<file path="config.mk">
export PLATFORM = asap7
export DESIGN_NAME = mem_access_unit
export DESIGN_NICKNAME = d
export VERILOG_FILES = /design/src/rtl/mem_access_unit.sv
export SDC_FILE = /design/constraint.sdc
export NUM_CORES = 1
export LEC_CHECK = 0
export ABC_AREA = 1
export BUFFER_PORTS_ARGS = -buffer_cell BUFx3_ASAP7_75t_R
export CORE_MARGIN = 0.75
export CORE_UTILIZATION = 40
export CORNER = WC
export CTS_CLUSTER_DIAMETER = 15
export DETAILED_ROUTE_END_ITERATION = 12
export PLACE_DENSITY = 0.76
export SLEW_MARGIN = 20
export SYNTH_ARGS = -nofsm -noshare
export SYNTH_HDL_FRONTEND = slang
export SYNTH_SLANG_ARGS = --single-unit
</file>
<file path="constraint.sdc">
# times in ps, capacitances in fF
create_clock -name clk -period 1110 [get_ports clk]
set_input_delay 166.5 -clock clk [delete_from_list [all_inputs] [get_ports clk]]
set_output_delay 166.5 -clock clk [all_outputs]
set_load 0.5 [all_outputs]
</file>
<file path="src/rtl/mem_access_unit.sv">
// MEM-stage load/store engine: drives the SRAM-like data bus, formats stores, extends loads.
// Define MEM_LLSC_EN to enable the LL/SC link bit; otherwise LL acts as LW and SC as SW.
module mem_access_unit #(
  parameter int ADDR_W = 32,
  parameter int DATA_W = 32
) (
  input  logic              clk,
  input  logic              rst_n,
  input  logic [3:0]        load_type,
  input  logic [3:0]        store_type,
  input  logic [ADDR_W-1:0] addr,
  input  logic [DATA_W-1:0] store_data,
  input  logic              mem_flush,
  input  logic              mem_hold,
  input  logic              llbit_clr,
  output logic              data_req,
  output logic              data_wr,
  output logic [1:0]        data_size,
  output logic [ADDR_W-1:0] data_addr,
  output logic [3:0]        data_wstrb,
  output logic [DATA_W-1:0] data_wdata,
  input  logic              data_addr_ok,
  input  logic              data_data_ok,
  input  logic [DATA_W-1:0] data_rdata,
  output logic [DATA_W-1:0] load_data,
  output logic              sc_result,
  output logic              adel,
  output logic              ades,
  output logic              mem_stall,
  output logic              llbit
);

  localparam logic [3:0] LD_LB = 4'd1, LD_LBU = 4'd2, LD_LH = 4'd3, LD_LHU = 4'd4, LD_LL = 4'd6;
  localparam logic [3:0] ST_SB = 4'd1, ST_SH = 4'd2, ST_SC = 4'd4;

  typedef enum logic [1:0] {S_IDLE, S_REQ, S_WAIT, S_DONE} state_t;

  function automatic logic [31:0] ext_load(input logic [3:0] ltype, input logic [1:0] off,
                                           input logic [31:0] rd);
    logic signed [7:0]  b;
    logic signed [15:0] h;
    logic signed [31:0] r;
    b = rd[8*off +: 8];
    h = off[1] ? rd[31:16] : rd[15:0];
    case (ltype)
      LD_LB:   r = 32'(b);
      LD_LBU:  r = {24'd0, b};
      LD_LH:   r = 32'(h);
      LD_LHU:  r = {16'd0, h};
      default: r = rd;
    endcase
    return r;
  endfunction

  state_t            state_q, state_d;
  logic              kill_q, kill_d, kill_now, complete, llbit_q;
  logic [DATA_W-1:0] load_q;
  logic              ld_valid, st_valid, is_ll, is_sc, misalign, sc_fail, issue;
  logic [1:0]        acc_size;
  logic [3:0]        acc_wstrb;
  logic [DATA_W-1:0] acc_wdata;
  logic              cap_wr, cap_ll;
  logic [1:0]        cap_size;
  logic [ADDR_W-1:0] cap_addr;
  logic [3:0]        cap_wstrb, cap_ltype;
  logic [DATA_W-1:0] cap_wdata;

  assign ld_valid = (load_type >= LD_LB) && (load_type <= LD_LL);
  assign st_valid = (store_type >= ST_SB) && (store_type <= ST_SC);
  assign is_ll    = (load_type == LD_LL);
  assign is_sc    = (store_type == ST_SC);

  always_comb begin
    acc_size  = 2'd0;
    acc_wstrb = 4'b0000;
    acc_wdata = store_data;
    if (ld_valid) begin
      if (load_type == LD_LB || load_type == LD_LBU)      acc_size = 2'd0;
      else if (load_type == LD_LH || load_type == LD_LHU) acc_size = 2'd1;
      else                                                acc_size = 2'd2;
    end else if (st_valid) begin
      acc_size  = 2'd2;
      acc_wstrb = 4'b1111;
      if (store_type == ST_SB) begin
        acc_size  = 2'd0;
        acc_wstrb = 4'b0001 << addr[1:0];
        acc_wdata = {4{store_data[7:0]}};
      end else if (store_type == ST_SH) begin
        acc_size  = 2'd1;
        acc_wstrb = addr[1] ? 4'b1100 : 4'b0011;
        acc_wdata = {2{store_data[15:0]}};
      end
    end
  end

  assign misalign = (ld_valid || st_valid) &&
                    (((acc_size == 2'd1) && addr[0]) || ((acc_size == 2'd2) && (addr[1:0] != 2'b00)));
  assign adel     = misalign && ld_valid;
  assign ades     = misalign && !ld_valid && st_valid;
  assign issue    = rst_n && (state_q == S_IDLE) && (ld_valid || st_valid) &&
                    !misalign && !mem_flush && !sc_fail;
  // A flush landing in the response cycle kills that response just like an earlier one
  assign kill_now = kill_q || mem_flush;

  always_comb begin
    state_d    = state_q;
    kill_d     = kill_q;
    complete   = 1'b0;
    data_req   = 1'b0;
    mem_stall  = 1'b0;
    load_data  = load_q;
    data_wr    = cap_wr;
    data_size  = cap_size;
    data_addr  = cap_addr;
    data_wstrb = cap_wstrb;
    data_wdata = cap_wdata;
    case (state_q)
      S_IDLE: begin
        data_wr    = st_valid && !ld_valid;
        data_size  = acc_size;
        data_addr  = addr;
        data_wstrb = acc_wstrb;
        data_wdata = acc_wdata;
        data_req   = issue;
        mem_stall  = issue;
        if (issue) state_d = data_addr_ok ? S_WAIT : S_REQ;
      end
      S_REQ: begin
        data_req  = 1'b1;
        mem_stall = 1'b1;
        if (mem_flush)    kill_d  = 1'b1;
        if (data_addr_ok) state_d = S_WAIT;
      end
      S_WAIT: begin
        mem_stall = 1'b1;
        if (data_data_ok) begin
          kill_d  = 1'b0;
          state_d = S_IDLE;
          if (!kill_now) begin
            complete  = 1'b1;
            mem_stall = 1'b0;
            load_data = ext_load(cap_ltype, cap_addr[1:0], data_rdata);
            if (mem_hold) state_d = S_DONE;
          end
        end else if (mem_flush) begin
          kill_d = 1'b1;
        end
      end
      S_DONE: begin
        if (!mem_hold || mem_flush) state_d = S_IDLE;
      end
      default: state_d = S_IDLE;
    endcase
  end

  always_ff @(posedge clk) begin
    if (!rst_n) begin
      state_q <= S_IDLE;
      kill_q  <= 1'b0;
      load_q  <= '0;
    end else begin
      state_q <= state_d;
      kill_q  <= kill_d;
      if (complete) load_q <= load_data;
    end
  end

  // Request fields are frozen at issue so a flushed EXE/MEM register cannot disturb the bus
  always_ff @(posedge clk) begin
    if (issue) begin
      cap_wr    <= st_valid && !ld_valid;
      cap_size  <= acc_size;
      cap_addr  <= addr;
      cap_wstrb <= acc_wstrb;
      cap_wdata <= acc_wdata;
      cap_ltype <= ld_valid ? load_type : 4'd0;
      cap_ll    <= is_ll;
    end
  end

`ifdef MEM_LLSC_EN
  always_ff @(posedge clk) begin
    if (!rst_n)                        llbit_q <= 1'b0;
    else if (llbit_clr || mem_flush)   llbit_q <= 1'b0;
    else if (complete && cap_ll)       llbit_q <= 1'b1;
  end
  assign sc_fail   = is_sc && !ld_valid && !llbit_q;
  assign sc_result = is_sc && llbit_q;
`else
  logic unused_llsc;
  assign unused_llsc = llbit_clr ^ cap_ll;
  assign llbit_q     = 1'b0;
  assign sc_fail     = 1'b0;
  assign sc_result   = is_sc;
`endif

  assign llbit = llbit_q;

endmodule

</file>
# == After elaboration in Yosys (flattened, before gate mapping) ==
# Cells that the tools add are included.
# W data, S select, Z words.
# op_classes
mux,43
mul,0
bitwise,0
shift,2
add_sub_neg,0
reduce_logical,27
div_mod_pow,0
n_eq_ne,20
order_cmp,4
# op_table
operator,count
$mux W32,9
$pmux W32 S4,1
$shiftx A32 B6 Y8,1
$mux W2,14
$mux W4,6
$eq A4 B2 Y1 const B,5
$mux W16,1
$logic_and A1 B1 Y1,13
$eq A4 B1 Y1 const B,3
$eq A4 B3 Y1 const B,3
$ge A4 B1 Y1 const B,2
$le A4 B3 Y1 const B,2
$mux W1,8
$pmux W2 S4,1
$eq A2 B2 Y1 const B,3
$logic_or A1 B1 Y1,6
$ne A2 B2 Y1 const B,3
$eq A2 B1 Y1 const B,2
$logic_not A1 Y1,4
$pmux W1 S2,2
$reduce_and A4 Y1,1
$reduce_bool A2 Y1,2
$shl A1 B2 Y4 const A,1
$pmux W1 S3,1
other kinds (2),2
# totals
latch_bits,0
in_bits,111
out_inout_bits,109
mem_bits_rw,0
n_memories,0
ff_bits,110
romBits,0

# == Longest topological paths before layout ==
# Gate-level depths: netlist of the first run.
# logic_depth
word_depth,14
mapped_depth,11
ltp_nobuf,11

# == Worst setup path before layout of the first run ==
# OpenSTA, ideal clock, no wires.
# synth_path
kind,input -> output
from,input load_type[3]
to,output mem_stall
slack_ps,431.6
arrival_ps,511.9
n_path_buf,1
t_required_ps,943.5
path_stages,10
path_cell_list,INVx1 -> NAND2x1 -> NOR2x2 -> NOR2x1 -> AOI21x1 -> AOI21x1 -> NOR2x2 -> OR2x2 -> BUFx2 -> AO21x1
# synth_between
elab_chain_cells,13
word_cells_on_any_way,24
classes_between,order compare: 2; eq/ne: 6; mux: 4; reduce/logical: 12
# synth_rtl
element,line_no,text
start: declaration,9,"input logic [3:0] load_type,"
$eq A4 B2 Y1 / $eq A4 B3 Y1 (equally long branches),79,else if (load_type == LD_LH || load_type == LD_LHU) acc_size = 2'd1;
$logic_or A1 B1 Y1,79,
$mux W2,79,
$mux W2,78,if (load_type == LD_LB || load_type == LD_LBU) acc_size = 2'd0;
$mux W2,77,if (ld_valid) begin
$eq A2 B1 Y1 / $eq A2 B2 Y1 (equally long branches),97,(((acc_size == 2'd1) && addr[0]) || ((acc_size == 2'd2) && (addr[1:0] != 2'b00)));
$logic_and A1 B1 Y1,97,
$logic_or A1 B1 Y1,97,
$logic_and A1 B1 Y1,96,assign misalign = (ld_valid || st_valid) &&
$logic_not A1 Y1,101,!misalign && !mem_flush && !sc_fail;
$logic_and A1 B1 Y1 (*),100,assign issue = rst_n && (state_q == S_IDLE) && (ld_valid || st_valid) &&
$logic_and A1 B1 Y1 (*),101,
$pmux W1 S3 (*),117,case (state_q)
end: declaration,29,"output logic mem_stall,"
# Every way passes the cells marked *; elsewhere a longest branch is shown, timed or not.

# == Final worst setup path of the first run ==
# layout_path
from,register cap_ltype[3]
to,output load_data[6]
# layout_between
elab_chain_cells,5
word_cells_on_any_way,8
classes_between,eq/ne: 4; mux: 4
# layout_rtl
element,line_no,text
start: declaration,65,"logic [3:0] cap_wstrb, cap_ltype;"
start signal: assignment,176,cap_ltype <= ld_valid ? load_type : 4'd0;
$eq A4 B3 Y1 (tied with other cells),45,case (ltype)
$pmux W32 S4 (*),45,
$mux W32 (*),139,if (!kill_now) begin
$mux W32 (*),136,if (data_data_ok) begin
$mux W32 (*),117,
end: declaration,25,"output logic [DATA_W-1:0] load_data,"
# Marks and branches as above.

==> results of run 1 <==
through the flow:
| step | std cells | instance area (sq um) |
|---|---|---|
| after global routing | 1182 | 123 |
| after detailed placement | 1164 | 119 |
| after global placement | 1161 | 119 |
| final | 1182 | 123 |
| after floorplan | 879 | 100 |
| after CTS | 1180 | 122 |
flip-flops by register name (all words and copies together), names as in the netlist:
name,count
state_q,2
cap_wr,1
load_q,32
cap_ltype,4
cap_size,2
cap_wstrb,4
cap_wdata,32
kill_q,1
cap_addr,32
per-layer routing:
| layer | part of all wire | routed length [um] |
|---|---|---|
| M2 | 0.37 | 852 |
| M3 | 0.46 | 1070 |
| M4 | 0.12 | 290 |
| M5 | 0.049 | 114 |
| M6 | 0 | 0 |
| M7 | 0 | 0 |
worst paths after layout:
path                   end  slack [ps]
max           load_data[6]         183
min            cap_size[1]          75
max reg2reg  cap_wdata[26]         400
min reg2reg    cap_size[1]          75
cells in the final DEF (no fill, tap or decap), types with 2 or more instances in the layout:
master,instances
AND2x2,50
AND3x1,12
AND4x1,2
AO21x1,195
AO21x2,20
AO32x1,3
AOI21x1,51
AOI221x1,8
AOI22x1,2
BUFx16f,2
BUFx2,5
BUFx3,218
BUFx4,9
BUFx6f,3
CKINVDCx8,2
DFFHQNx1,110
INVx1,68
INVx3,2
INVx5,2
NAND2x1,85
NAND3x1,3
NOR2x1,158
NOR2x2,2
OA21x2,5
OAI21x1,35
OR2x2,2
OR3x1,3
final cells by class:
cell class	count	area, sq um
clock buffers	10	1.36
clock inverters	6	1.27
fillers	1265	125
inverters	71	3.19
multi-input cells	639	60.6
flip-flops and latches	110	32.1
well taps	116	3.38
tie cells	1	0.0437
repair buffers	229	20.6
power by group:
part / switching, mW / internal, mW
clock: 0.0362 / 0.0223
sequential: 0.0166 / 0.131
combinational: 0.0698 / 0.0711
total: 0.123 / 0.224
kinds of logic after synthesis:
family,after synthesis
buffers and inverters,129
other,1
AOI/OAI and AO/OA,320
DFF,110
and+or+nand+nor,319
critical path, delay by kind of cell (launching register included):
family	cells	cell delay, ps
flip-flops	1	109
AND/OR/NAND/NOR	6	321
buffers and inverters	3	145
AO/OA/AOI/OAI	2	70
==> metrics.yaml, run 1 <==
route:
  firstDrtPassIters: 4
  drc: 0
  wl_per_cell_um: 1.97
  num_vias: 8034
  routed_via_density: 6.80
  drt_iter0_drc: 140
  wl_um: 2320
  ant_nets: 0
global_route:
  grt_max_degree: 101
  grt_overflow: 0
  use_m4: 0.0377
  grt_pass1_vias: 7440
  grt_first_pass_wirelength_um: 3640
  grtUsagem3: 0.176
  track_usage: 0.0923
  top_usage_layer: "M2"
  use_m2: 0.208
timing:
  rsz0062_at_grt: "false"
  setup_ws_ps: 183
  slew_headroom: 0.280
  whs_ps: 75.2
  hold_viol_final: 0
  setup_viol: 0
  final.setup.tns_ps: 0
  fin_crit_sh: 0.835
  max_clock_freq_mhz: 1080
  worstMarginPinSlew_ps: 230
  skew_ps: 10.9
  timing.final.crit_period_ps: 927
  drv_slew: 0
critical_path:
  path_cells: "NAND2x1, NOR2x1, NAND2x1, INVx1, NOR2x1, AND2x2, INVx1, OAI21x1, AO21x1, NAND2x1, BUFx3"
  slowest_delay_ps: 120
  worstPathMaxFanout: 19
  critPathArrivalTime_ps: 760
  crit_path_end_kind: "primary output"
  slowest_stage: "AND2x2"
  worstSetupPathType: "reg -> out"
  critPathMostFrequentCell: "NAND2x1"
  r2r-start: "state_q[0]"
  startpoint: "cap_ltype[3]"
  rr_worst_depth: 9
  startpoint_type: "flop"
  cp.required_ps: 944
final_layout:
  fin_util: 0.494
  antenna_cells: 0
  area_delta_synth_final_pct: 22.0
  drive_above_1_share: 0.310
  final_nets: 1172
yosys:
  synth.top_cells.by_count: "195 x AO21x1, 158 x NOR2x1, 110 x DFFHQNx1, 85 x NAND2x1, 70 x INVx1"
  netlist_instances: 879
  async_reset_ff_frac: 0
  synth_nets: 990
  synth_xor_area_frac: 0
  synth_fa_ha_area_frac: 0
  yosysSeqAreaShare: 0.319
  synth-warning-count: 1
  synth-seq-cells: 110
  synth_flop_cell: "DFFHQNx1"
  synth_area_per_cell_sq_um: 0.114
  synth-simple-area-share: 0.284
  synth_top_cell_area_share: 0.319
  yosys.area.top_type: "DFFHQNx1"
  synth_area_leaders: "DFFHQNx1 32%, AO21x1 17%, NOR2x1 14%, NAND2x1 7.4%, AOI21x1 5.9%"
  synth_compound_area_frac: 0.319
  yosysMostFrequentCell: "AO21x1"
  synth_comb_area_leader: "compound AO/OA/AOI/OAI gates"
  synth.distinct_cells: 27
  synth.cell_area_sq_um: 100
clocking:
  cts.sinks: 110
  cts_setup_buffers: 0
  post_cts_resized: 0
  cts_hold_buf: 0
  clockRootBuffer: "BUFx4"
  cts_tree: "built"
  clkSlewWorstSetupHoldPaths_ps: 59
  cts_buffer_depth: 2
  cts_buffers: 9
  htreeDepth: 3
  clock_latency_ps: 104
hold_path:
  hold_start: "cap_size[1]"
  holdPathStages: 1
  min_path_type: "reg -> reg"
place:
  dp_hpwl_um: 1780
  gp_congestion: 0.537
  place_ws_ps: 244
  port_buffers: 217
floorplan:
  ios: 220
  die_w_um: 17.3
  die_area_sq_um: 301
  core_area_sq_um: 248
  dieHeight_um: 17.3
  start_util: 0.405
  rows: 58
flow_run:
  max-cap-violations: 0
power_and_ir_drop:
  p_leak_nw: 1600
  powerDensity_nw_per_um2: 2840
  irDropWorstVdd_v: 0.000955
  total_power_uw: 348
status:
  outcome: "complete, no violations"
Note: power is estimated with default switching activity, not from simulation.
==> inputs of run 2 (changes only) <==
Settings changed: PLACE_DENSITY 0.76 to 0.78.
Clock period 1110 ps to 824 ps, I/O delays scaled along.
==> metrics.yaml, run 2 (synthesis gave the netlist of run 1 again) <==
status:
  outcome: "complete, no violations"
clocking:
  clkSlewWorstSetupHoldPaths_ps: 62  # +3 ps
  cts_hold_buf: 0  # unchanged
  clockRootBuffer: "BUFx4"
  cts_setup_buffers: 0  # unchanged
  cts_buffer_depth: 2  # unchanged
  clock_latency_ps: 105  # about the same
  htreeDepth: 3  # unchanged
  cts.sinks: 110  # unchanged
  cts_tree: "built"
  cts_buffers: 9  # unchanged
  post_cts_resized: 0  # unchanged
final_layout:
  final_cell_mix: "219 x BUFx3, 195 x AO21x1, 158 x NOR2x1, 110 x DFFHQNx1, 85 x NAND2x1"
  fillCellCount: 1297  # +2.5%
  final_nets: 1184  # +1.0%
  final_cell_count_no_fill: 1194  # +1.0%
  fin_util: 0.501  # +0.00647
  area_delta_synth_final_pct: 23.6
  drive_above_1_share: 0.317  # +0.00769
  largestRegisters: "cap_addr (32), cap_wdata (32), load_q (32)"
  final_common_cell: "BUFx3"
  antenna_cells: 0  # unchanged
timing:
  slew_headroom: 0.279  # -0.000720
  hold_viol_final: 0  # unchanged
  drv_slew: 0  # unchanged
  setup_viol: 0  # unchanged
  worstMarginPinSlew_ps: 231  # +0.230 ps
  whs_ps: 38.7  # -36.4 ps
  timing.final.crit_period_ps: 762
  fin_crit_sh: 0.924
  final.setup.tns_ps: 0  # unchanged
  rsz0062_at_grt: "false"
  max_clock_freq_mhz: 1310
  skew_ps: 9.16  # -1.70 ps
power_and_ir_drop:
  pwr-share-seq: 0.424  # about the same
  switching_power_uw: 172  # +40%
  irDropWorstVdd_v: 0.00151  # +59%
  p_int_uw: 298  # +33%
  p_leak_nw: 1620  # +1.6%
  p_clk_frac: 0.164  # -0.004
  p_sw_frac: 0.364  # +0.0126
  powerDensity_nw_per_um2: 3800  # +33%
  total_power_uw: 471  # +35%
  combinationalPowerShare: 0.412  # +0.004
critical_path:
  worstSetupPathType: "reg -> out"
  slowest_stage: "DFFHQNx1"
  path_cells: "NAND2x1, NOR2x1, NAND2x1, INVx1, NOR2x1, BUFx2, INVx1, AO21x1, NAND2x1, AO21x1, NAND2x1, BUFx3"
  worstPathMaxFanout: 15  # -4
  crit_path_end_kind: "primary output"
  critPathMostFrequentCell: "NAND2x1"
  cp.required_ps: 700  # -243 ps
  critPathArrivalTime_ps: 638  # -122 ps
  startpoint_type: "flop"
  slowest_delay_ps: 112  # -8 ps
route:
  m3_length_um: 1070  # about the same
  ant_nets: 0  # unchanged
  wl_um: 2340  # +0.56%
  routed_via_density: 6.75  # -0.73%
  drc: 0  # unchanged
  wl_per_cell_um: 1.96  # -0.45%
  m4_wirelength_um: 299  # +3.1%
  wl_m2_um: 860  # +0.94%
  num_vias: 8056  # +0.27%
  drt_iter0_drc: 133  # -5.0%
  firstDrtPassIters: 3  # -1
global_route:
  grt_overflow: 0  # unchanged
  track_usage: 0.0935  # +0.00116
  grt_max_degree: 105  # +4.0%
  grt_pass1_vias: 7575  # +1.8%
  grt_first_pass_wirelength_um: 3680  # +1.1%
hold_path:
  min_path_type: "in -> reg"
floorplan:
  ios: 220  # unchanged
  die_w_um: 17.3  # unchanged
  die_area_sq_um: 301  # unchanged
  start_util: 0.405  # unchanged
  dieHeight_um: 17.3  # unchanged
  rows: 58  # unchanged
  core_area_sq_um: 248  # unchanged
place:
  dp_hpwl_um: 1790  # +0.86%
  port_buffers: 217  # unchanged
  gp_congestion: 0.564  # +5.1%
  place_inst: 1172  # +0.69%
flow_run:
  max-cap-violations: 0  # unchanged
run 2: changes by cell type in the layout (fill, tap and decap cells not counted), moves of 2 or more:
cell	before	now
INVx6	0	2
INVx5	2	0
BUFx10	0	2
BUFx2	5	14
run 2: path summary, 6_finish.rpt:
kind,from,to,slack [ps],depth (start not counted)
setup / recovery,cap_ltype[2],load_data[6],62,12
hold / removal,addr[27],cap_addr[27],39,2
setup reg to reg,state_q[0],cap_wdata[7],256,9
hold reg to reg,cap_size[0],cap_size[0],75,1
run 2: metrics by stage:
| stage | setup slack (ps) | cell area [sq um] |
|---|---|---|
| after global routing | 36.7 | 124 |
| after global placement | 120 | 120 |
| after CTS | 29.2 | 123 |
| final | 62.2 | 124 |
| after floorplan | 231 | 100 |
| after detailed placement | 116 | 120 |
run 2: layout make-up:
cell class                 count  area, sq um  area share
tap                          116         3.38      0.0273
clock inverter                 7         2.04      0.0164
clock buffer                   9        0.919     0.00740
tie                            1       0.0437    0.000352
sequential                   110         32.1       0.258
timing repair buffer         241         21.9       0.176
multi-input combinational    639         60.6       0.488
inverter                      71         3.19      0.0257
run 2: critical path, delay by kind of cell, from the launching register on:
family,cells,cell delay (ps)
AO/OA/AOI/OAI,2,117
buffers and inverters,4,151
flip-flops,1,112
AND/OR/NAND/NOR,6,153
run 2: power by group through the flow:
stage,combinational [mW],clock (mW),sequential (mW)
floorplan,0.147,0,0.203
global placement,0.189,0,0.205
detailed placement,0.191,0,0.205
CTS,0.192,0.0783,0.200
global route,0.205,0.0821,0.202
finish,0.194,0.0774,0.200
run 2: routing by layer:
metal,global-route usage,up-vias,part of all wire
M7,0,-,0
M6,0,0,0
M5,0.0281,2,0.047
M4,0.0442,134,0.13
M3,0.180,500,0.46
M2,0.207,4156,0.37
M1,-,3264,-
==> inputs of run 3 (changes only) <==
Settings changed: CTS_CLUSTER_DIAMETER 15 to 25, REMOVE_ABC_BUFFERS set to 1.
==> metrics.yaml, run 3 (synthesis gave the netlist of run 1 again) <==
global_route:
  grt_pass1_vias: 7612  # +0.49%
  grt_max_degree: 65  # -38%
  track_usage: 0.0900  # -0.00349
  grt_overflow: 0  # unchanged
  grt_first_pass_wirelength_um: 3550  # -3.5%
place:
  place_ws_ps: 98.7  # -17.5 ps
  port_buffers: 217  # unchanged
  gp_congestion: 0.567  # +0.51%
  dp_hpwl_um: 1730  # -3.5%
critical_path:
  critPathArrivalTime_ps: 650  # +12 ps
  startpoint_type: "flop"
  crit_path_end_kind: "primary output"
  worstPathMaxFanout: 17  # +2
  slowest_delay_ps: 108  # -4 ps
  worstSetupPathType: "reg -> out"
  slowest_stage: "DFFHQNx1"
  path_cells: "INVx1, AND4x1, AOI21x1, AND2x2, BUFx2, NAND2x1, AO21x1, NAND2x1, BUFx3"
  critPathMostFrequentCell: "NAND2x1"
  cp.required_ps: 700  # about the same
clocking:
  htreeDepth: 3  # unchanged
  clockRootBuffer: "BUFx4"
  clkSlewWorstSetupHoldPaths_ps: 55  # -6 ps
  cts_buffer_depth: 2  # unchanged
  cts_hold_buf: 0  # unchanged
  clock_latency_ps: 100  # -5 ps
  cts_buffers: 9  # unchanged
  cts.sinks: 110  # unchanged
  cts_tree: "built"
  cts_setup_buffers: 0  # unchanged
  post_cts_resized: 0  # unchanged
route:
  ant_nets: 0  # unchanged
  firstDrtPassIters: 2  # -1
  num_vias: 7955  # -1.3%
  drt_iter0_drc: 235  # +77%
  wl_um: 2230  # -4.5%
  wl_per_cell_um: 1.88  # -4.1%
  drc: 0  # unchanged
  routed_via_density: 6.68  # -0.92%
timing:
  fin_crit_sh: 0.939  # +0.0141
  drv_slew: 0  # unchanged
  worstMarginPinSlew_ps: 232  # +1.79 ps
  setup_viol: 0  # unchanged
  slew_headroom: 0.274  # -0.00561
  rsz0062_at_grt: "false"
  max_clock_freq_mhz: 1290  # -1.5%
  skew_ps: 8.94  # -0.218 ps
  hold_viol_final: 0  # unchanged
  setup_ws_ps: 50.6  # -11.7 ps
  timing.final.crit_period_ps: 773  # +11.7 ps
floorplan:
  core_area_sq_um: 248  # unchanged
  dieHeight_um: 17.3  # unchanged
  start_util: 0.405  # unchanged
  rows: 58  # unchanged
  die_area_sq_um: 301  # unchanged
  die_w_um: 17.3  # unchanged
  ios: 220  # unchanged
final_layout:
  fillCellCount: 1332  # +2.7%
  antenna_cells: 0  # unchanged
  fin_util: 0.494  # -0.00665
  largestRegisters: "cap_addr (32), cap_wdata (32), load_q (32)"
  area_delta_synth_final_pct: 21.9
  final_common_cell: "BUFx3"
  drive_above_1_share: 0.315  # -0.00254
  final_nets: 1180  # -0.34%
  final_cell_mix: "220 x BUFx3, 195 x AO21x1, 158 x NOR2x1, 110 x DFFHQNx1, 85 x NAND2x1"
power_and_ir_drop:
  p_clk_frac: 0.152  # -0.012
  total_power_uw: 460  # -2.4%
  irDropWorstVdd_v: 0.00140  # -7.3%
  combinationalPowerShare: 0.415  # +0.003
  switching_power_uw: 162  # -5.9%
  p_int_uw: 297  # -0.36%
  pwr-share-seq: 0.433  # +0.009
  p_sw_frac: 0.351  # -0.0130
  p_leak_nw: 1590  # -2.4%
  powerDensity_nw_per_um2: 3760  # -1.1%
status:
  outcome: "complete, no violations"
hold_path:
  min_path_type: "in -> reg"
flow_run:
  max-cap-violations: 0  # unchanged
## run 3: cell count changes in the layout (fill, tap and decap cells not counted), sizes merged
cell	before	now
CKINVDC	5	2
INV	73	74
BUF	250	248
## run 3: path summary, 6_finish.rpt
check        depth (start not counted)          from  slack [ps]             to
max                                  9  cap_ltype[0]          51  load_data[22]
min                                  2       addr[9]          43    cap_addr[9]
max reg2reg                          8    state_q[0]         262  cap_wdata[23]
min reg2reg                          1   cap_size[1]          74    cap_size[1]
## run 3: layer usage
| metal | track usage | vias to the layer above | routed length [um] |
|---|---|---|---|
| M1 | - | 3256 | - |
| M2 | 0.202 | 4067 | 860 |
| M3 | 0.171 | 456 | 1010 |
| M4 | 0.0276 | 174 | 203 |
| M5 | 0.0418 | 2 | 158 |
| M6 | 0 | 0 | 0 |
| M7 | 0 | - | 0 |
## run 3: power by group through the flow
stage	Clock, mW	Combinational, mW	Sequential [mW]
3_3_place_gp	0	0.188	0.204
4_1_cts	0.0716	0.192	0.199
6_report	0.0699	0.191	0.199
3_5_place_dp	0	0.191	0.204
2_1_floorplan	0	0.144	0.205
5_1_grt	0.0747	0.202	0.201
## run 3: final cells by class
cell class	instances	area, sq um	share of cell area
sequential	110	32.1	0.262
inverter	71	3.19	0.0261
tap	116	3.38	0.0276
clock inverter	5	0.962	0.00786
timing repair buffer	237	21.1	0.172
clock buffer	11	1.20	0.00976
tie	1	0.0437	0.000357
multi-input combinational	639	60.6	0.495
## run 3: critical path: cells and delay by family (launching register included)
family | cells | cell delay [ps]
compound gates | 2 | 134
buf+inv | 3 | 149
flops | 1 | 108
simple gates | 4 | 157
## run 3: metrics by stage
| stage | TNS [ps] | hold slack, ps | cells | cell area (sq um) |
|---|---|---|---|---|
| 2_1_floorplan | -24055 | 73.1 | 821 | 95.8 |
| 3_3_place_gp | 0 | 74.8 | 1170 | 120 |
| 3_5_place_dp | 0 | 75.5 | 1174 | 120 |
| 4_1_cts | 0 | 39.2 | 1190 | 122 |
| 5_1_grt | 0 | 33.3 | 1190 | 122 |
| 6_report | 0 | 42.8 | 1190 | 122 |
